This design was run with modified .lib files in place of the original ASAP7 PDK's. Gate delays, capacitances and power were changed (see the excerpt below), so these are not the results of the original ASAP7. The PDK's .lef, .gds and wire RC files are unchanged.

$ cat config.mk
export PLATFORM = asap7
export DESIGN_NAME = mem_arbiter_flat
export DESIGN_NICKNAME = d
export VERILOG_FILES = /design/src/rtl/mem_arbiter_pkg.sv /design/src/rtl/mem_arbiter_if.sv /design/src/rtl/mem_arbiter.sv /design/src/flat_wrapper.sv
export SDC_FILE = /design/constraint.sdc
export NUM_CORES = 1
export LEC_CHECK = 0
export BC_NLDM_LIB_FILES = /design/modified/asap7sc7p5t_AO_RVT_FF_nldm_211120.lib /design/modified/asap7sc7p5t_INVBUF_RVT_FF_nldm_220122.lib /design/modified/asap7sc7p5t_OA_RVT_FF_nldm_211120.lib /design/modified/asap7sc7p5t_SIMPLE_RVT_FF_nldm_211120.lib /design/modified/asap7sc7p5t_SEQ_RVT_FF_nldm_220123.lib
export BUFFER_PORTS_ARGS = -buffer_cell BUFx2_ASAP7_75t_R
export CORE_ASPECT_RATIO = 0.75
export CORE_MARGIN = 2.5
export CORE_UTILIZATION = 54
export CORNER = BC
export CTS_CLUSTER_SIZE = 40
export DETAILED_ROUTE_END_ITERATION = 7
export HOLD_SLACK_MARGIN = 10.0
export PLACE_DENSITY = 0.91
export SYNTH_ARGS = -nofsm -noshare
export SYNTH_HDL_FRONTEND = slang
export SYNTH_SLANG_ARGS = --single-unit
$ cat constraint.sdc
# times in ps, capacitances in fF
create_clock -name clk -period 1236 [get_ports clk]
set_input_delay 61.8 -clock clk [delete_from_list [all_inputs] [get_ports clk]]
set_output_delay 61.8 -clock clk [all_outputs]
set_load 5 [all_outputs]
$ cat src/rtl/mem_arbiter_pkg.sv
// Shared types and default widths for the instruction/data memory arbiter.
package mem_arb_pkg;

  localparam int ADDR_W_DEF = 32;
  localparam int DATA_W_DEF = 32;
  localparam int CNT_W_DEF  = 32;

  typedef enum logic [2:0] {
    IDLE   = 3'd0,
    D_REQ  = 3'd1,
    D_WAIT = 3'd2,
    I_REQ  = 3'd3,
    I_WAIT = 3'd4,
    DONE   = 3'd5
  } arb_state_t;

endpackage

$ cat src/rtl/mem_arbiter_if.sv
// Backing-memory request/response bus; the arbiter is master, the memory is slave.
interface mem_arbiter_if #(
  parameter int ADDR_W = 32,
  parameter int DATA_W = 32
);
  logic              mem_req;
  logic              mem_we;
  logic [ADDR_W-1:0] mem_addr;
  logic [DATA_W-1:0] mem_wdata;
  logic              mem_gnt;
  logic              mem_rvalid;
  logic [DATA_W-1:0] mem_rdata;

  modport master (
    output mem_req, mem_we, mem_addr, mem_wdata,
    input  mem_gnt, mem_rvalid, mem_rdata
  );

  modport slave (
    input  mem_req, mem_we, mem_addr, mem_wdata,
    output mem_gnt, mem_rvalid, mem_rdata
  );
endinterface

$ cat src/rtl/mem_arbiter.sv
// Serialises the MEM-stage data access and the instruction fetch onto one
// single-ported memory, one outstanding transaction at a time, data first.
module mem_arbiter
  import mem_arb_pkg::*;
#(
  parameter int ADDR_W = ADDR_W_DEF,
  parameter int DATA_W = DATA_W_DEF,
  parameter int CNT_W  = CNT_W_DEF
) (
  input  logic              clk,
  input  logic              rst,
  input  logic              if_req,
  input  logic [ADDR_W-1:0] if_addr,
  output logic [DATA_W-1:0] if_rdata,
  output logic              if_done,
  input  logic              dm_read,
  input  logic              dm_write,
  input  logic [ADDR_W-1:0] dm_addr,
  input  logic [DATA_W-1:0] dm_wdata,
  output logic [DATA_W-1:0] dm_rdata,
  output logic              dm_done,
  output logic              stall,
  mem_arbiter_if.master     mem,
  output logic [CNT_W-1:0]  stall_cnt
);

  arb_state_t        state_q, state_d;
  logic              mem_req_q, mem_req_d;
  logic              mem_we_q, mem_we_d;
  logic [ADDR_W-1:0] mem_addr_q, mem_addr_d;
  logic [DATA_W-1:0] mem_wdata_q, mem_wdata_d;
  logic              has_d_q, has_d_d;     // data port is being served
  logic              need_i_q, need_i_d;   // fetch port is being served
  logic [ADDR_W-1:0] i_addr_q, i_addr_d;   // fetch address parked behind a data access
  logic [DATA_W-1:0] if_rdata_q, if_rdata_d;
  logic [DATA_W-1:0] dm_rdata_q, dm_rdata_d;
  logic [CNT_W-1:0]  stall_cnt_q, stall_cnt_d;
  logic              dm_any;

  assign dm_any = dm_read | dm_write;

  // State and datapath registers; reset aborts any in-flight transaction.
  always_ff @(posedge clk or posedge rst) begin
    if (rst) begin
      state_q     <= IDLE;
      mem_req_q   <= 1'b0;
      mem_we_q    <= 1'b0;
      mem_addr_q  <= '0;
      mem_wdata_q <= '0;
      has_d_q     <= 1'b0;
      need_i_q    <= 1'b0;
      i_addr_q    <= '0;
      if_rdata_q  <= '0;
      dm_rdata_q  <= '0;
      stall_cnt_q <= '0;
    end else begin
      state_q     <= state_d;
      mem_req_q   <= mem_req_d;
      mem_we_q    <= mem_we_d;
      mem_addr_q  <= mem_addr_d;
      mem_wdata_q <= mem_wdata_d;
      has_d_q     <= has_d_d;
      need_i_q    <= need_i_d;
      i_addr_q    <= i_addr_d;
      if_rdata_q  <= if_rdata_d;
      dm_rdata_q  <= dm_rdata_d;
      stall_cnt_q <= stall_cnt_d;
    end
  end

  // Next state: data access first, then the fetch, then one advancing cycle.
  always_comb begin
    state_d = state_q;
    case (state_q)
      IDLE:    if (dm_any) state_d = D_REQ;
               else if (if_req) state_d = I_REQ;
      D_REQ:   if (mem.mem_gnt) state_d = D_WAIT;
      D_WAIT:  if (mem.mem_rvalid) state_d = need_i_q ? I_REQ : DONE;
      I_REQ:   if (mem.mem_gnt) state_d = I_WAIT;
      I_WAIT:  if (mem.mem_rvalid) state_d = DONE;
      DONE:    state_d = IDLE;
      default: state_d = IDLE;
    endcase
  end

  // Request latch, memory request registers, read-data capture and counter.
  always_comb begin
    mem_req_d   = (state_d == D_REQ) || (state_d == I_REQ);
    mem_we_d    = mem_we_q;
    mem_addr_d  = mem_addr_q;
    mem_wdata_d = mem_wdata_q;
    has_d_d     = has_d_q;
    need_i_d    = need_i_q;
    i_addr_d    = i_addr_q;
    if_rdata_d  = if_rdata_q;
    dm_rdata_d  = dm_rdata_q;
    case (state_q)
      IDLE: begin
        if (dm_any) begin
          mem_addr_d  = dm_addr;
          mem_wdata_d = dm_wdata;
          mem_we_d    = dm_write;
          has_d_d     = 1'b1;
          need_i_d    = if_req;
          i_addr_d    = if_addr;
        end else if (if_req) begin
          mem_addr_d  = if_addr;
          mem_we_d    = 1'b0;
          has_d_d     = 1'b0;
          need_i_d    = 1'b1;
        end
      end
      D_WAIT: begin
        if (mem.mem_rvalid) begin
          // a store acknowledge carries no data worth keeping
          if (!mem_we_q) dm_rdata_d = mem.mem_rdata;
          if (need_i_q) begin
            mem_addr_d = i_addr_q;
            mem_we_d   = 1'b0;
          end
        end
      end
      I_WAIT: if (mem.mem_rvalid) if_rdata_d = mem.mem_rdata;
      default: ;
    endcase
    stall_cnt_d = stall_cnt_q;
    if (stall && !(&stall_cnt_q)) stall_cnt_d = stall_cnt_q + {{(CNT_W-1){1'b0}}, 1'b1};
  end

  // Outputs: stall is combinational in IDLE so the requesting cycle freezes too.
  always_comb begin
    stall   = ((state_q != IDLE) && (state_q != DONE)) ||
              ((state_q == IDLE) && (if_req | dm_any));
    if_done = (state_q == DONE) && need_i_q;
    dm_done = (state_q == DONE) && has_d_q;
  end

  assign mem.mem_req   = mem_req_q;
  assign mem.mem_we    = mem_we_q;
  assign mem.mem_addr  = mem_addr_q;
  assign mem.mem_wdata = mem_wdata_q;
  assign if_rdata      = if_rdata_q;
  assign dm_rdata      = dm_rdata_q;
  assign stall_cnt     = stall_cnt_q;

endmodule

$ cat src/flat_wrapper.sv
// flat-port wrapper written by rule: the top's interface ports become plain ports
module mem_arbiter_flat import mem_arb_pkg::*;
#(
  parameter int ADDR_W = ADDR_W_DEF,
  parameter int DATA_W = DATA_W_DEF,
  parameter int CNT_W  = CNT_W_DEF
)
  (clk, rst, if_req, if_addr, if_rdata, if_done, dm_read, dm_write, dm_addr, dm_wdata, dm_rdata, dm_done, stall, stall_cnt, mem_mem_req, mem_mem_we, mem_mem_addr, mem_mem_wdata, mem_mem_gnt, mem_mem_rvalid, mem_mem_rdata);
  mem_arbiter_if #(.ADDR_W(ADDR_W), .DATA_W(DATA_W)) mem_i ();
  input  logic clk;
  input  logic rst;
  input  logic if_req;
  input  logic [ADDR_W-1:0] if_addr;
  output logic [DATA_W-1:0] if_rdata;
  output logic if_done;
  input  logic dm_read;
  input  logic dm_write;
  input  logic [ADDR_W-1:0] dm_addr;
  input  logic [DATA_W-1:0] dm_wdata;
  output logic [DATA_W-1:0] dm_rdata;
  output logic dm_done;
  output logic stall;
  output logic [CNT_W-1:0] stall_cnt;
  output wire logic [$bits(mem_i.mem_req)-1:0] mem_mem_req;
  output wire logic [$bits(mem_i.mem_we)-1:0] mem_mem_we;
  output wire logic [$bits(mem_i.mem_addr)-1:0] mem_mem_addr;
  output wire logic [$bits(mem_i.mem_wdata)-1:0] mem_mem_wdata;
  input wire logic [$bits(mem_i.mem_gnt)-1:0] mem_mem_gnt;
  input wire logic [$bits(mem_i.mem_rvalid)-1:0] mem_mem_rvalid;
  input wire logic [$bits(mem_i.mem_rdata)-1:0] mem_mem_rdata;
  assign mem_mem_req = mem_i.mem_req;
  assign mem_mem_we = mem_i.mem_we;
  assign mem_mem_addr = mem_i.mem_addr;
  assign mem_mem_wdata = mem_i.mem_wdata;
  assign mem_i.mem_gnt = mem_mem_gnt;
  assign mem_i.mem_rvalid = mem_mem_rvalid;
  assign mem_i.mem_rdata = mem_mem_rdata;
  mem_arbiter #(.ADDR_W(ADDR_W), .DATA_W(DATA_W), .CNT_W(CNT_W)) u_core (.clk(clk), .rst(rst), .if_req(if_req), .if_addr(if_addr), .if_rdata(if_rdata), .if_done(if_done), .dm_read(dm_read), .dm_write(dm_write), .dm_addr(dm_addr), .dm_wdata(dm_wdata), .dm_rdata(dm_rdata), .dm_done(dm_done), .stall(stall), .mem(mem_i), .stall_cnt(stall_cnt));
endmodule
$ cat asap7_excerpts/config.mk
# Some lines of asap7/config.mk
# A value set with ?= is a default, which the design's own settings replace.
export DONT_USE_CELLS          = *x1p*_ASAP7* *xp*_ASAP7*
export DONT_USE_CELLS          += SDF* ICG*
export MIN_ROUTING_LAYER       ?= M2
export MIN_CLK_ROUTING_LAYER   ?= M4
export MAX_ROUTING_LAYER       ?= M7
$ cat asap7_excerpts/tech.lef
# Some lines of asap7/lef/asap7_tech_1x_201209.lef
LAYER M2
  TYPE ROUTING ;
  DIRECTION HORIZONTAL ;
  WIDTH 0.018 ;
  PITCH 0.045 0.036 ;
END M2
LAYER M3
  TYPE ROUTING ;
  DIRECTION VERTICAL ;
  PITCH 0.036 ;
  WIDTH 0.018 ;
END M3
LAYER M4
  TYPE ROUTING ;
  DIRECTION HORIZONTAL ;
  PITCH 0.048 ;
  WIDTH 0.024 ;
END M4
LAYER M5
  TYPE ROUTING ;
  DIRECTION VERTICAL ;
  PITCH 0.048 ;
  WIDTH 0.024 ;
END M5
LAYER M6
  TYPE ROUTING ;
  DIRECTION HORIZONTAL ;
  PITCH 0.064 ;
  WIDTH 0.032 ;
END M6
LAYER M7
  TYPE ROUTING ;
  DIRECTION VERTICAL ;
  PITCH 0.064 ;
  WIDTH 0.032 ;
  TYPE ROUTING ;
  DIRECTION VERTICAL ;
END M7
# Some lines of asap7/lef/asap7sc7p5t_28_R_1x_220121a.lef
SITE asap7sc7p5t
  CLASS CORE ;
  SIZE 0.054 BY 0.270 ;
END asap7sc7p5t
$ cat asap7_excerpts/setRC.tcl
# Some lines of asap7/setRC.tcl
# Resistance in kohm and capacitance in fF, per um of wire. Final timing uses extracted values instead.
set_layer_rc -layer M2 -resistance 4.62311E-02 -capacitance 1.84542E-01
set_layer_rc -layer M3 -resistance 3.63251E-02 -capacitance 1.53955E-01
set_layer_rc -layer M4 -resistance 2.03083E-02 -capacitance 1.89434E-01
set_layer_rc -layer M5 -resistance 1.93005E-02 -capacitance 1.71593E-01
set_layer_rc -layer M6 -resistance 1.18619E-02 -capacitance 1.76146E-01
set_layer_rc -layer M7 -resistance 1.25311E-02 -capacitance 1.47030E-01
set_wire_rc -signal -resistance 3.23151E-02 -capacitance 1.73323E-01
set_wire_rc -clock -resistance 5.13971E-02 -capacitance 1.44549E-01
$ cat asap7_excerpts/modified/cells.lib
/* modified .lib (not the original values) */
/* Excerpt of the modified library that the flow read. Cells: for some kinds of gate, the type with
   the most total area after synthesis of run 1. Some cells of the worst setup path after synthesis
   of run 1 are included. Some of that path's arcs have their delay table, with only the index
   points near the path's slews and loads. Further tables are examples, with their first few index
   points only. Units and nominal conditions, the same in each file, are given once. Other cells,
   attributes and tables are omitted. */
/* /design/modified/asap7sc7p5t_AO_RVT_FF_nldm_211120.lib (modified) */
library (asap7sc7p5t_AO_RVT_FF_nldm_211120) {
  delay_model : table_lookup;
  capacitive_load_unit (1,ff);
  leakage_power_unit : "1pW";
  time_unit : "1ps";
  voltage_unit : "1V";
  nom_voltage : 0.77;
  lu_table_template (delay_template_7x7_x1) {
    variable_1 : input_net_transition;
    variable_2 : total_output_net_capacitance;
  }
  power_lut_template (power_template_7x7_x1) {
    variable_1 : input_transition_time;
    variable_2 : total_output_net_capacitance;
  }
  cell (AO21x1_ASAP7_75t_R) {
    area : 0.08748;
    leakage_power () {
      value : 39.3672;
    }
    pin (Y) {
      direction : output;
      function : "(A1 * A2) + (B)";
      internal_power () {
        related_pin : "B";
        when : "(!A1 * !A2)";
        rise_power (power_template_7x7_x1) {
          index_1 ("5, 10");
          index_2 ("0.72, 1.44");
          values ( \
            "0.109615, 0.114772", \
            "0.104352, 0.108596" \
          );
        }
      }
    }
    pin (A1) {
      direction : input;
      capacitance : 0.892812;
      rise_capacitance : 0.892812;
      fall_capacitance : 0.8807;
    }
    pin (A2) {
      direction : input;
      capacitance : 0.913209;
      rise_capacitance : 0.913209;
      fall_capacitance : 0.912961;
    }
    pin (B) {
      direction : input;
      capacitance : 0.913627;
      rise_capacitance : 0.902618;
      fall_capacitance : 0.913627;
    }
  }
  cell (AOI211x1_ASAP7_75t_R) {
    area : 0.17496;
    pin (Y) {
      direction : output;
      function : "(!A1 * !B * !C) + (!A2 * !B * !C)";
      timing () {
        related_pin : "A1";
        timing_sense : negative_unate;
        timing_type : combinational;
        cell_fall (delay_template_7x7_x1) {
          index_1 ("10, 20");
          index_2 ("1.44, 2.88");
          values ( \
            "20.8973, 29.049", \
            "23.59, 31.7124" \
          );
        }
      }
    }
    pin (A1) {
      direction : input;
      capacitance : 1.31871;
      rise_capacitance : 1.30622;
      fall_capacitance : 1.31871;
    }
    pin (A2) {
      direction : input;
      capacitance : 1.43568;
      rise_capacitance : 1.41291;
      fall_capacitance : 1.43568;
    }
    pin (B) {
      direction : input;
      capacitance : 1.40411;
      rise_capacitance : 1.38062;
      fall_capacitance : 1.40411;
    }
    pin (C) {
      direction : input;
      capacitance : 1.52594;
      rise_capacitance : 1.52594;
      fall_capacitance : 1.52356;
    }
  }
}
/* /design/modified/asap7sc7p5t_INVBUF_RVT_FF_nldm_220122.lib (modified) */
library (asap7sc7p5t_INVBUF_RVT_FF_nldm_211120) {
  lu_table_template (delay_template_7x7_x1) {
    variable_1 : input_net_transition;
    variable_2 : total_output_net_capacitance;
  }
  cell (BUFx2_ASAP7_75t_R) {
    area : 0.0729;
    leakage_power () {
      value : 59.1454;
    }
    pin (Y) {
      direction : output;
      function : "A";
    }
    pin (A) {
      direction : input;
      capacitance : 0.773236;
      rise_capacitance : 0.773236;
      fall_capacitance : 0.772786;
    }
  }
  cell (BUFx3_ASAP7_75t_R) {
    area : 0.08748;
    pin (Y) {
      direction : output;
      function : "A";
      timing () {
        related_pin : "A";
        timing_sense : positive_unate;
        timing_type : combinational;
        cell_fall (delay_template_7x7_x1) {
          index_1 ("10, 20, 40, 80");
          index_2 ("5.76, 11.52, 23.04, 46.08");
          values ( \
            "18.1104, 22.91, 31.9999, 49.9048", \
            "21.196, 26.0084, 35.091, 52.977", \
            "26.0286, 30.9357, 40.0614, 57.9568", \
            "32.795, 37.8172, 47.0131, 64.9496" \
          );
        }
      }
    }
    pin (A) {
      direction : input;
      capacitance : 0.929307;
      rise_capacitance : 0.92911;
      fall_capacitance : 0.929307;
    }
  }
  cell (INVx1_ASAP7_75t_R) {
    area : 0.04374;
    leakage_power () {
      value : 14.3511;
    }
    pin (Y) {
      direction : output;
      function : "!A";
    }
    pin (A) {
      direction : input;
      capacitance : 0.806785;
      rise_capacitance : 0.80674;
      fall_capacitance : 0.806785;
    }
  }
  cell (INVx4_ASAP7_75t_R) {
    area : 0.08748;
    pin (Y) {
      direction : output;
      function : "!A";
      timing () {
        related_pin : "A";
        timing_sense : negative_unate;
        timing_type : combinational;
        cell_rise (delay_template_7x7_x1) {
          index_1 ("10, 20, 40, 80");
          index_2 ("5.76, 11.52");
          values ( \
            "13.7726, 20.0062", \
            "18.0611, 25.4009", \
            "23.9152, 33.7966", \
            "32.2134, 45.3274" \
          );
        }
      }
    }
    pin (A) {
      direction : input;
      capacitance : 3.06009;
      rise_capacitance : 3.06009;
      fall_capacitance : 3.05574;
    }
  }
}
/* /design/modified/asap7sc7p5t_OA_RVT_FF_nldm_211120.lib (modified) */
library (asap7sc7p5t_OA_RVT_FF_nldm_211120) {
  lu_table_template (delay_template_7x7_x1) {
    variable_1 : input_net_transition;
    variable_2 : total_output_net_capacitance;
  }
  power_lut_template (power_template_7x7_x1) {
    variable_1 : input_transition_time;
    variable_2 : total_output_net_capacitance;
  }
  cell (OA21x2_ASAP7_75t_R) {
    area : 0.10206;
    leakage_power () {
      value : 49.7251;
    }
    pin (Y) {
      direction : output;
      function : "(A1 * B) + (A2 * B)";
      timing () {
        related_pin : "A1";
        timing_sense : positive_unate;
        timing_type : combinational;
        cell_rise (delay_template_7x7_x1) {
          index_1 ("5, 10");
          index_2 ("1.44, 2.88, 5.76");
          values ( \
            "25.8794, 30.0666, 37.239", \
            "28.2975, 32.4858, 39.6526" \
          );
        }
      }
      internal_power () {
        related_pin : "B";
        when : "(!A1 * A2)";
        rise_power (power_template_7x7_x1) {
          index_1 ("5, 10");
          index_2 ("1.44, 2.88, 5.76");
          values ( \
            "0.283008, 0.296105, 0.3107", \
            "0.275318, 0.287546, 0.302916" \
          );
        }
      }
    }
    pin (A1) {
      direction : input;
      capacitance : 0.754396;
      rise_capacitance : 0.744346;
      fall_capacitance : 0.754396;
    }
    pin (A2) {
      direction : input;
      capacitance : 0.791158;
      rise_capacitance : 0.791158;
      fall_capacitance : 0.791074;
    }
    pin (B) {
      direction : input;
      capacitance : 0.776312;
      rise_capacitance : 0.776312;
      fall_capacitance : 0.767687;
    }
  }
}
/* /design/modified/asap7sc7p5t_SIMPLE_RVT_FF_nldm_211120.lib (modified) */
library (asap7sc7p5t_SIMPLE_RVT_FF_nldm_250407) {
  lu_table_template (delay_template_7x7) {
    variable_1 : input_net_transition;
    variable_2 : total_output_net_capacitance;
  }
  cell (AND2x2_ASAP7_75t_R) {
    area : 0.08748;
    cell_leakage_power : 32.9002;
    leakage_power () {
      value : 32.9002;
    }
    pin (Y) {
      direction : output;
      function : "(A * B)";
    }
    pin (A) {
      direction : input;
      capacitance : 0.752151;
      rise_capacitance : 0.752151;
      fall_capacitance : 0.737134;
    }
    pin (B) {
      direction : input;
      capacitance : 0.767425;
      rise_capacitance : 0.766265;
      fall_capacitance : 0.767425;
    }
  }
  cell (AND3x1_ASAP7_75t_R) {
    area : 0.08748;
    pin (Y) {
      direction : output;
      function : "(A * B * C)";
      timing () {
        related_pin : "A";
        timing_sense : positive_unate;
        timing_type : combinational;
        cell_rise (delay_template_7x7) {
          index_1 ("20, 40, 80");
          index_2 ("2.88, 5.76, 11.52");
          values ( \
            "36.5958, 47.4784, 68.2549", \
            "41.4295, 52.5324, 73.3955", \
            "47.9758, 59.0443, 80.1158" \
          );
        }
      }
    }
    pin (A) {
      direction : input;
      capacitance : 0.868918;
      rise_capacitance : 0.867721;
      fall_capacitance : 0.868918;
    }
    pin (B) {
      direction : input;
      capacitance : 0.814555;
      rise_capacitance : 0.814555;
      fall_capacitance : 0.799697;
    }
    pin (C) {
      direction : input;
      capacitance : 0.858405;
      rise_capacitance : 0.858405;
      fall_capacitance : 0.842526;
    }
  }
  cell (NAND2x1_ASAP7_75t_R) {
    area : 0.08748;
    cell_leakage_power : 36.5114;
    leakage_power () {
      value : 36.5114;
    }
    pin (Y) {
      direction : output;
      function : "(!A) + (!B)";
      timing () {
        related_pin : "A";
        timing_sense : negative_unate;
        timing_type : combinational;
        cell_rise (delay_template_7x7) {
          index_1 ("5, 10");
          index_2 ("0.72, 1.44, 2.88");
          values ( \
            "8.45288, 10.6353, 14.8777", \
            "10.2394, 12.4349, 16.7062" \
          );
        }
      }
    }
    pin (A) {
      direction : input;
      capacitance : 1.30557;
      rise_capacitance : 1.30557;
      fall_capacitance : 1.26483;
    }
    pin (B) {
      direction : input;
      capacitance : 1.30747;
      rise_capacitance : 1.30552;
      fall_capacitance : 1.30747;
    }
  }
  cell (NOR2x1_ASAP7_75t_R) {
    area : 0.08748;
    cell_leakage_power : 31.1936;
    leakage_power () {
      value : 31.1936;
    }
    pin (Y) {
      direction : output;
      function : "(!A * !B)";
      timing () {
        related_pin : "A";
        timing_sense : negative_unate;
        timing_type : combinational;
        cell_rise (delay_template_7x7) {
          index_1 ("5, 10");
          index_2 ("0.72, 1.44, 2.88");
          values ( \
            "8.23732, 10.5307, 15.0163", \
            "9.71692, 12.0835, 16.5916" \
          );
        }
      }
    }
    pin (A) {
      direction : input;
      capacitance : 1.37269;
      rise_capacitance : 1.32647;
      fall_capacitance : 1.37269;
    }
    pin (B) {
      direction : input;
      capacitance : 1.39128;
      rise_capacitance : 1.39128;
      fall_capacitance : 1.38881;
    }
  }
  cell (OR2x2_ASAP7_75t_R) {
    area : 0.08748;
    cell_leakage_power : 38.4476;
    leakage_power () {
      value : 38.4476;
    }
    pin (Y) {
      direction : output;
      function : "(A) + (B)";
      timing () {
        related_pin : "A";
        timing_sense : positive_unate;
        timing_type : combinational;
        cell_rise (delay_template_7x7) {
          index_1 ("5, 10");
          index_2 ("1.44, 2.88");
          values ( \
            "12.9982, 15.1415", \
            "14.4184, 16.5562" \
          );
        }
      }
    }
    pin (A) {
      direction : input;
      capacitance : 0.809508;
      rise_capacitance : 0.791731;
      fall_capacitance : 0.809508;
    }
    pin (B) {
      direction : input;
      capacitance : 0.806579;
      rise_capacitance : 0.806579;
      fall_capacitance : 0.805774;
    }
  }
  cell (TIEHIx1_ASAP7_75t_R) {
    area : 0.04374;
    cell_leakage_power : 0.319993;
    leakage_power () {
      value : 0.319993;
    }
    pin (H) {
      direction : output;
      function : "1";
    }
  }
  cell (XNOR2x1_ASAP7_75t_R) {
    area : 0.17496;
    cell_leakage_power : 110.6;
    leakage_power () {
      value : 110.6;
    }
    pin (Y) {
      direction : output;
      function : "(A * B) + (!A * !B)";
    }
    pin (A) {
      direction : input;
      capacitance : 1.86615;
      rise_capacitance : 1.8166;
      fall_capacitance : 1.86615;
    }
    pin (B) {
      direction : input;
      capacitance : 1.88616;
      rise_capacitance : 1.87029;
      fall_capacitance : 1.88616;
    }
  }
  cell (XNOR2x2_ASAP7_75t_R) {
    area : 0.16038;
    pin (Y) {
      direction : output;
      function : "(A * B) + (!A * !B)";
      timing () {
        related_pin : "B";
        timing_sense : non_unate;
        timing_type : combinational;
        cell_rise (delay_template_7x7) {
          index_1 ("20, 40");
          index_2 ("1.44, 2.88, 5.76");
          values ( \
            "38.2802, 41.8358, 48.2257", \
            "43.9349, 47.4941, 53.8873" \
          );
        }
      }
    }
    pin (A) {
      direction : input;
      capacitance : 1.20129;
      rise_capacitance : 1.19417;
      fall_capacitance : 1.20129;
    }
    pin (B) {
      direction : input;
      capacitance : 1.12592;
      rise_capacitance : 1.12592;
      fall_capacitance : 1.01922;
    }
  }
}
/* /design/modified/asap7sc7p5t_SEQ_RVT_FF_nldm_220123.lib (modified) */
library (asap7sc7p5t_SEQ_RVT_FF_nldm_220123) {
  lu_table_template (delay_template_7x7) {
    variable_1 : input_net_transition;
    variable_2 : total_output_net_capacitance;
  }
  power_lut_template (passive_power_template_7x1) {
    variable_1 : input_transition_time;
  }
  cell (DFFASRHQNx1_ASAP7_75t_R) {
    area : 0.37908;
    leakage_power () {
      value : 72.455;
    }
    pin (QN) {
      direction : output;
      function : "IQN";
      timing () {
        related_pin : "CLK";
        timing_sense : non_unate;
        timing_type : rising_edge;
        cell_rise (delay_template_7x7) {
          index_1 ("5, 10");
          index_2 ("5.76, 11.52");
          values ( \
            "81.1759, 105.047", \
            "83.3886, 107.314" \
          );
        }
      }
    }
    pin (CLK) {
      direction : input;
      capacitance : 0.72957;
      rise_capacitance : 0.72957;
      fall_capacitance : 0.729289;
      internal_power () {
        when : "(!D * !RESETN * !SETN * !QN)";
        rise_power (passive_power_template_7x1) {
          index_1 ("5, 10, 20");
          values ( \
            "0.505095, 0.497787, 0.490708" \
          );
        }
      }
    }
    pin (D) {
      direction : input;
      capacitance : 0.903972;
      rise_capacitance : 0.903972;
      fall_capacitance : 0.899741;
    }
    pin (RESETN) {
      direction : input;
      capacitance : 1.16422;
      rise_capacitance : 1.16422;
      fall_capacitance : 1.16044;
    }
    pin (SETN) {
      direction : input;
      capacitance : 1.68847;
      rise_capacitance : 1.68506;
      fall_capacitance : 1.68847;
    }
    ff (IQN,IQNN) {
      clear : "!SETN";
      clocked_on : "CLK";
      next_state : "!D";
      preset : "!RESETN";
    }
  }
}
The following results are with the modified .lib, not the original.
# ---- Cells and area after synthesis of run 1, for the excerpt's cell types
# lib_cell count total_area_um2
set synth_cell_usage {}
lappend synth_cell_usage {DFFASRHQNx1 199 75.437}
lappend synth_cell_usage {OA21x2 130 13.268}
lappend synth_cell_usage {AO21x1 101 8.835}
lappend synth_cell_usage {NAND2x1 99 8.661}
lappend synth_cell_usage {INVx1 170 7.436}
lappend synth_cell_usage {BUFx2 51 3.718}
lappend synth_cell_usage {AND2x2 39 3.412}
lappend synth_cell_usage {OR2x2 36 3.149}
lappend synth_cell_usage {XNOR2x1 12 2.100}
lappend synth_cell_usage {XNOR2x2 13 2.085}
lappend synth_cell_usage {NOR2x1 10 0.875}
lappend synth_cell_usage {AND3x1 8 0.700}
lappend synth_cell_usage {AOI211x1 2 0.350}
lappend synth_cell_usage {BUFx3 1 0.087}
lappend synth_cell_usage {INVx4 1 0.087}
lappend synth_cell_usage {TIEHIx1 1 0.044}
lappend synth_cell_usage {{other types (15)} 92 10.323}
lappend synth_cell_usage {{all cells} 965 140.566}

# ---- Slew, load and delay along the worst setup path after synthesis of run 1
# No wires, ideal clock.
dict set report synth_launch {
  path_type {reg-to-reg}
  launch_clock_arrival_ps 0.0
}
# lib_cell pins edges input_slew_ps fanout load_cap_fF cell_delay_ps
set synth_arcs {}
lappend synth_arcs {DFFASRHQNx1 CLK->QN rise->rise 0.0 8 6.80 83.3}
lappend synth_arcs {AND3x1 B->Y rise->rise 72.1 1 0.93 35.7}
lappend synth_arcs {BUFx5 A->Y rise->rise 15.7 10 9.12 22.9}
lappend synth_arcs {AOI211x1 A1->Y rise->fall 15.8 2 1.66 23.7}
lappend synth_arcs {BUFx3 A->Y fall->fall 35.6 10 12.14 30.4}
lappend synth_arcs {INVx4 A->Y fall->rise 23.5 4 7.26 21.1}
lappend synth_arcs {AND3x1 A->Y rise->rise 26.4 2 2.91 38.3}
lappend synth_arcs {XNOR2x2 B->Y rise->rise 29.8 1 0.90 39.7}
dict set report synth_path_end {
  arrival_time_ps 295.1
  required_ps 1214.0
  setup_slack_ps 918.9
}

The following results are with the modified .lib, not the original.
==> results of run 1 <==
## Yosys cell counts
master         n
AO22x1         1
INVx3          1
AND3x1         8
OAI21x1        6
OR2x2         36
OR2x6          1
XOR2x2         1
AND2x2        39
NAND2x1       99
XNOR2x2       13
BUFx5          1
OR5x1          8
INVx1        170
BUFx12f        1
OA211x2       34
DFFASRHQNx1  199
BUFx6f         1
BUFx2         51
AOI21x1        1
AOI211x1       2
NOR3x1         1
NOR2x1        10
OR4x1         16
INVx4          1
AO21x1       101
TIEHIx1        1
AO32x1         3
OA21x2       130
OR3x1         16
BUFx3          1
XNOR2x1       12
## power by group
part           switching [mW]  internal [mW]  leakage (nW)
clock                   0.122          0.143          2.91
sequential             0.0724          0.602          9.02
combinational           0.462          0.398          33.5
total                   0.657           1.14          45.5
## critical path: cells and delay by family (launching register included)
family	cells	cell delay, ps
simple gates	1	42
flops	1	105
compound gates	1	119
buf+inv	3	112
## state kept, by name (all words and copies together) (netlist names)
name,count
u_core.dm_rdata,32
u_core.i_addr_q,32
u_core.if_rdata,32
u_core.mem.mem_addr,32
u_core.mem.mem_wdata,32
u_core.stall_cnt,32
u_core.state_q,3
u_core.has_d_q,1
u_core.mem.mem_req,1
u_core.mem.mem_we,1
u_core.need_i_q,1
## metal layers
| metal | track usage | wire [um] | vias to the layer above |
|---|---|---|---|
| M6 | 0 | 0 | 0 |
| M7 | 0 | 0 | - |
| M1 | - | - | 3995 |
| M5 | 0.0349 | 221 | 0 |
| M4 | 0.0590 | 682 | 204 |
| M3 | 0.201 | 1850 | 1147 |
| M2 | 0.216 | 1230 | 5929 |
## cell type report
cell class	instances	area [um2]	share of cell area
Timing Repair Buffer	406	30.2	0.164
Clock inverter	10	1.39	0.00754
Inverter	172	7.63	0.0415
Sequential cell	199	75.4	0.411
Tie cell	199	8.70	0.0474
Clock buffer	21	4.02	0.0219
Tap cell	102	2.97	0.0162
Multi-Input combinational cell	538	53.2	0.290
## per-stage QoR
step	total power, mW	utilization	setup slack [ps]	hold WS (ps)
global route	1.84	0.718	696	11.7
CTS	1.79	0.715	713	10.3
global placement	1.51	0.667	764	66.5
finish	1.80	0.718	712	14.5
floorplan	1.35	-	328	62.5
detailed placement	1.52	0.667	759	67.7
## cells by family (layout without fill, tap and decap cells)
family | Yosys count | count (layout) | synth area share
other cells | 1 | 199 | 0.000311
compound gates | 278 | 278 | 0.197
xor+xnor | 26 | 26 | 0.0309
buf+inv | 227 | 609 | 0.0848
flops | 199 | 199 | 0.537
simple gates | 234 | 234 | 0.150
## repair_timing
item | CTS | global route
gates resized for setup | 0 | 0
endpoints found under the hold margin | 95 | 12
hold buffers | 95 | 3
## how the worst min path moves through the flow
stage                                    start                   end  slack, ps  cells after the start
after global routing                    if_req       u_core.need_i_q         12                      2
final                                   if_req        u_core.has_d_q         15                      3
after global placement    u_core.stall_cnt[31]  u_core.stall_cnt[31]         66                      1
after detailed placement  u_core.stall_cnt[31]  u_core.stall_cnt[31]         68                      1
after CTS                     mem_mem_rdata[3]    u_core.dm_rdata[3]         10                      2
after floorplan           u_core.stall_cnt[31]  u_core.stall_cnt[31]         62                      1
## cell usage in the layout, fill, tap and decap left out, drive strengths merged, types with 10 or more instances in the layout
master	Yosys	routed
AND2	39	39
AO21	101	101
BUF	55	427
DFFASRHQN	199	199
INV	172	180
NAND2	99	99
NOR2	10	10
OA21	130	130
OA211	34	34
OR2	37	37
OR3	16	16
OR4	16	16
TIEHI	1	199
XNOR2	25	25
==> results.toml, run 1 <==
[synth]
synth_cell_types = 31
yosysSeqAreaShare = 0.537
synth_top_area_frac = 0.537
yosysWarnings = 1
synth_area_um2 = 141
ys_top_cells_by_area = "DFFASRHQNx1, OA21x2, AO21x1"
avgSynthCellArea_um2 = 0.146
yosys.area.top_type = "DFFASRHQNx1"
synthCells = 965
yosys_register_bits = 199

[clock_network]
tritoncts = "built"
htree_num_levels = 4
cts_setup_buffers = 0
cts.clk_slew.worst_paths_ps = 17
cts-buffers-inserted = 17
cts.sinks = 199
cts_buffer_depth = 2
cts-root-buf = "BUFx4"
insertion_delay_ps = 74

[place]
io_buffers = 299
placed_area_um2 = 171
gp_congestion = 0.579
post-dp-hpwl_um = 2860
dp.cells = 1517

[worst_setup_path]
reg2reg_depth = 5
crit_type = "flop to primary output"
crit_end = "stall"
critPathArrivalTime_ps = 463
start_kind = "flop"
cp_max_fo = 37
worst_ep_required_time_ps = 1174
r2r-end = "u_core.mem.mem_addr[23]"
end_kind = "primary output"
slowest_delay_ps = 119
r2r-start = "u_core.state_q[1]"
cp_slowest_cell = "AOI211x1"
path_cells = "AND3x1 > BUFx3 > AOI211x1 > INVx4 > BUFx2"
critPathLaunch = "u_core.state_q[2]"
rrSetupSlack_ps = 747

[sta]
period_share = 0.424
slew_headroom = 0.188
setup_tns_ps = 0
max_slew.worst_pin.slew_ps = 260
min_period_ps = 524
rsz0062_at_grt = "false"
slew_viol_final = 0
setup_viol = 0
hold_viol = 0
max_freq_mhz = 1910
clock_skew_ps = 6.15

[global_route]
overflow = 0
grt_pass1_wl_um = 5910
first_global_vias = 10200
grt_max_degree = 101
gr-usage-all-layers = 0.104

[route]
wl_per_cell_um = 2.42
antenna_left = 0
drc_errors = 0
vias = 11300
drtPass1Iterations = 4
vias_per_cell = 6.85
wl_um = 3990
drtIter0Drc = 361

[flow_run]
max-cap-violations = 0

[min_path]
worst_hold_path_type = "input pin to flop"

[power_and_ir_drop]
p_leak_nw = 45.5
power_density_nw_per_um2 = 9800
ir_worst_vdd_mv = 2.79

[run_status]
status = "complete, no violations"

[cells_and_area]
areaGrowthSynthToFinish_pct = 30.6
fin_cells = 1647
antenna_cells = 0
postLayoutCellArea_um2 = 184
fin_nets = 1668
fillers = 1119
drive_above_1_share = 0.451

[floorplanning]
rows = 51
fp.dieH_um = 19.0
start_util = 0.550
core-area_um2 = 256
dieWidth_um = 23.6
die-area_um2 = 448
top_level_ports = 300
Power figures use the tool's default switching activity.
==> run 2: changes to the inputs <==
- CORE_UTILIZATION: 54 -> 49
- PLACE_DENSITY: 0.91 -> 0.88
- clock period: 1236 -> 480 ps (I/O delays scaled with it)
The following results are with the modified .lib, not the original.
==> run 2 against run 1 <==
  * Global-route usage grew 0.55 points
  * Worst setup slack lost 670 ps
  * Clock-buffer cell count is the same
  * Largest power group unchanged
==> results.toml, run 2 (synthesized netlist as in run 1, its figures left out) <==
[sta]
hold_viol = 0
slew_viol_final = 0
setup_tns_ps = 0
clock_skew_ps = 6.67
period_share = 0.910
max_slew.worst_pin.slew_ps = 231
max_freq_mhz = 2290
slew_headroom = 0.277
whs_ps = 13.3
min_period_ps = 437
setup_viol = 0
rsz0062_at_grt = "false"

[power_and_ir_drop]
switching_share = 0.359
power_density_nw_per_um2 = 24700
p_clk_frac = 0.146
seq_power_share = 0.339
ir_worst_vdd_mv = 7.13
p_leak_nw = 56.1
p_switching_mw = 1.84
combPwrFrac = 0.515
internal_power_mw = 3.29

[worst_setup_path]
path_delay_family = "simple AND/OR/NAND/NOR gates"
end_kind = "flop"
cp_max_fo = 88
cp_num_buf_inv = 2
path_cells = "AND3x2 > NAND2x2 > BUFx24 > NAND2x1 > OA21x2 > BUFx2"
cp_slowest_cell = "DFFASRHQNx1"
crit_type = "flop to flop"
start_kind = "flop"
critPathArrivalTime_ps = 491
worst_ep_required_time_ps = 534
slowest_delay_ps = 94

[place]
post-dp-hpwl_um = 2900
io_buffers = 299
gp_congestion = 0.576

[floorplanning]
die-area_um2 = 483
start_util = 0.504
core-area_um2 = 279
top_level_ports = 300
fp.dieH_um = 19.7
rows = 53
dieWidth_um = 24.6

[global_route]
gr-usage-all-layers = 0.109
overflow = 0
grt_pass1_wl_um = 6720
first_global_vias = 11600
grt_max_degree = 89

[cells_and_area]
seq_area_um2 = 75.4
fin_nets = 1977
fillers = 1010
antenna_cells = 0
multi_input_area_um2 = 53.3
areaGrowthSynthToFinish_pct = 47.5
mostFrequentLayoutCells = "BUFx2, DFFASRHQNx1, TIEHIx1, INVx1, OA21x2"
fin_util = 0.743
final_common_cell = "BUFx2"
drive_above_1_share = 0.543

[clock_network]
cts-root-buf = "BUFx4"
cts.clk_slew.worst_paths_ps = 16
insertion_delay_ps = 75
cts_buffer_depth = 2
htree_num_levels = 4
cts-buffers-inserted = 17
tritoncts = "built"
cts.sinks = 199
cts_setup_buffers = 0

[run_status]
status = "complete, no violations"

[route]
wl_um = 4920
drtIter0Drc = 445
drc_errors = 0
antenna_left = 0
drtPass1Iterations = 4
vias_per_cell = 6.85
wl_per_cell_um = 2.51
vias = 13400

[min_path]
worst_hold_path_type = "input pin to flop"

[flow_run]
max-cap-violations = 0
## run 2: cell type report
cell class                      count  area share
Multi-Input combinational cell    538       0.257
Timing Repair Buffer              715       0.255
Sequential cell                   199       0.364
Tap cell                          106      0.0149
Clock buffer                       21      0.0214
Tie cell                          199      0.0420
Clock inverter                     11     0.00956
Inverter                          172      0.0370
## run 2: final timing paths
check / slack [ps] / end / cells after the start / startpoint
max: 43 / u_core.i_addr_q[28] / 6 / u_core.state_q[0]
min: 13 / u_core.state_q[2] / 4 / mem_mem_gnt
max reg2reg: 43 / u_core.i_addr_q[28] / 6 / u_core.state_q[0]
min reg2reg: 67 / u_core.stall_cnt[31] / 1 / u_core.stall_cnt[31]
max in group asynchronous: 331 / u_core.mem.mem_req / 6 / rst
min in group asynchronous: 16 / u_core.stall_cnt[28] / 5 / rst
## run 2: power groups by stage
| stage | logic (mW) | registers (mW) | clock network (mW) |
|---|---|---|---|
| floorplan | 1.69 | 1.76 | 0 |
| global placement | 2.18 | 1.75 | 0 |
| detailed placement | 2.19 | 1.75 | 0 |
| CTS | 2.55 | 1.73 | 0.746 |
| global route | 2.71 | 1.75 | 0.768 |
| finish | 2.64 | 1.74 | 0.748 |
## run 2: timing repair
item / 4_1_cts / 5_1_grt
hold buffers: 313 / 87
gates resized for setup: 0 / 0
setup endpoints to repair: 0 / 0
endpoints found under the hold margin: 205 / 166
## run 2: per-layer routing
layer / wire length [um] / vias to the layer above / part of all wire / global-route usage
M6: 0 / 0 / 0 / 0
M1: - / 4620 / - / -
M4: 803 / 251 / 0.16 / 0.0561
M2: 1410 / 7028 / 0.29 / 0.217
M3: 2380 / 1527 / 0.48 / 0.222
M5: 327 / 2 / 0.066 / 0.0408
M7: 0 / - / 0 / 0
## run 2: stage by stage
| step | power (mW) | area, um2 | instances | setup WS (ps) |
|---|---|---|---|---|
| floorplan | 3.45 | 149 | 1163 | 38.3 |
| global placement | 3.92 | 172 | 1529 | 115 |
| detailed placement | 3.94 | 172 | 1529 | 112 |
| CTS | 5.03 | 201 | 1874 | 95.4 |
| global route | 5.22 | 207 | 1961 | 63.7 |
| finish | 5.13 | 207 | 1961 | 43.1 |
## run 2: worst register-to-register path: stages (launching register included)
cell and delay (ps):
DFFASRHQNx1 94, AND3x2 79, NAND2x2 48, BUFx24 38, NAND2x1 109, OA21x2 35
BUFx2 17
==> run 3: changes to the inputs <==
- CORE_UTILIZATION: 49 -> 58
- PLACE_DENSITY: 0.88 -> 0.95
- clock period: 480 -> 510 ps (I/O delays scaled with it)
The following results are with the modified .lib, not the original.
==> run 3 against run 2 <==
  * Clock-buffer cell count increased by 5
  * Register-to-register slack improved by 37 ps
  * Sequential share of layout area increased by 0.58 points
  * Via count increased by 3.9%
  * Largest power group unchanged
  * Flip-flop and latch count unchanged
==> results.toml, run 3 (synthesized netlist as in run 1, its figures left out) <==
[cells_and_area]
final_common_cell = "BUFx2"
mostFrequentLayoutCells = "BUFx2, DFFASRHQNx1, TIEHIx1, INVx1, OA21x2"
areaGrowthSynthToFinish_pct = 45.2
fin_cells = 1931
antenna_cells = 0
fin_nets = 1955
seq_area_um2 = 75.4
postLayoutCellArea_um2 = 204
multi_input_area_um2 = 53.3
fillers = 697
drive_above_1_share = 0.538

[place]
dp.cells = 1520
placed_area_um2 = 171
io_buffers = 299
post-dp-hpwl_um = 2900
gp_congestion = 0.582

[floorplanning]
dieWidth_um = 23.0
core-area_um2 = 237
rows = 49
top_level_ports = 300
fp.dieH_um = 18.5
start_util = 0.593
die-area_um2 = 425

[worst_setup_path]
critPathArrivalTime_ps = 483
end_kind = "flop"
start_kind = "flop"
worst_ep_required_time_ps = 563
cp_max_fo = 42
crit_type = "flop to flop"

[flow_run]
max-cap-violations = 0

[route]
vias_per_cell = 7.22
drtPass1Iterations = 4
wl_per_cell_um = 2.73
wl_um = 5270
drtIter0Drc = 354
drc_errors = 0
antenna_left = 0
vias = 13900

[sta]
setup_viol = 0
setup_tns_ps = 0
hold_viol = 0
slew_viol_final = 0
max_slew.worst_pin.slew_ps = 266
clock_skew_ps = 6.53
max_freq_mhz = 2330
min_period_ps = 430
slew_headroom = 0.168
rsz0062_at_grt = "false"
period_share = 0.843
whs_ps = 9.05

[clock_network]
cts_resized = 0
htree_num_levels = 4
cts_setup_buffers = 0
insertion_delay_ps = 74
cts_buffer_depth = 2
cts.clk_slew.worst_paths_ps = 18
cts.sinks = 199
tritoncts = "built"
cts-root-buf = "BUFx4"
cts-buffers-inserted = 17
cts_hold_buf = 311

[global_route]
overflow = 0
grt_pass1_wl_um = 7020
grt_max_degree = 71
gr-usage-all-layers = 0.131
first_global_vias = 12100

[power_and_ir_drop]
p_leak_nw = 54.9
ir_worst_vdd_mv = 7.73
power_density_nw_per_um2 = 23600

[min_path]
worst_hold_path_type = "input pin to async pin"

[run_status]
status = "complete, no violations"
-- run 3: cell types whose count changed in the layout (fill, tap and decap cells not counted) --
cell,change
BUFx6f,+1
BUFx3,-1
CKINVDCx5p33,-2
BUFx2,-16
BUFx24,-1
INVx6,-1
INVx3,+1
INVx4,-1
CKINVDCx6p67,-2
-- run 3: power breakdown --
| group | leakage (nW) | switching (mW) | total [mW] | internal [mW] |
|---|---|---|---|---|
| Clock | 3.20 | 0.290 | 0.681 | 0.391 |
| Sequential | 9.02 | 0.190 | 1.65 | 1.46 |
| Combinational | 42.7 | 1.26 | 2.48 | 1.22 |
| Total | 54.9 | 1.74 | 4.81 | 3.07 |
-- run 3: routing by layer --
| metal | wire length (um) | GRT usage | share of wire |
|---|---|---|---|
| M6 | 0 | 0 | 0 |
| M5 | 382 | 0.0507 | 0.073 |
| M7 | 0 | 0 | 0 |
| M4 | 956 | 0.0605 | 0.18 |
| M3 | 2610 | 0.274 | 0.50 |
| M2 | 1320 | 0.254 | 0.25 |
-- run 3: path summary, 6_finish.rpt --
path	startpoint	to	slack, ps	depth (start not counted)
max	u_core.state_q[2]	u_core.i_addr_q[26]	80	7
min	rst	u_core.stall_cnt[25]	9	5
max reg2reg	u_core.state_q[2]	u_core.i_addr_q[26]	80	7
min reg2reg	u_core.stall_cnt[31]	u_core.stall_cnt[31]	70	1
max in group asynchronous	rst	u_core.dm_rdata[14]	377	6
min in group clk	if_addr[23]	u_core.i_addr_q[23]	10	5
-- run 3: through the flow --
step | utilization | setup slack (ps) | total power [mW]
detailed placement | 0.722 | 128 | 3.70
finish | 0.861 | 80.2 | 4.81
global placement | 0.722 | 138 | 3.67
CTS | 0.840 | 112 | 4.68
floorplan | - | 66.8 | 3.25
global route | 0.861 | 84.3 | 4.88
-- run 3: final cells by class --
cell class | count | area share
sequential | 199 | 0.370
multi-input combinational | 538 | 0.261
timing repair buffer | 693 | 0.249
tie | 199 | 0.0426
inverter | 172 | 0.0376
clock buffer | 26 | 0.0235
tap | 98 | 0.0140
clock inverter | 6 | 0.00250
-- run 3: worst max-delay path: stages, from the launching register on --
cell and delay [ps]:
DFFASRHQNx1 104, AND3x2 56, BUFx3 42, NAND2x2 54, BUFx6f 36, NAND2x1 27
OA21x2 32, BUFx2 16
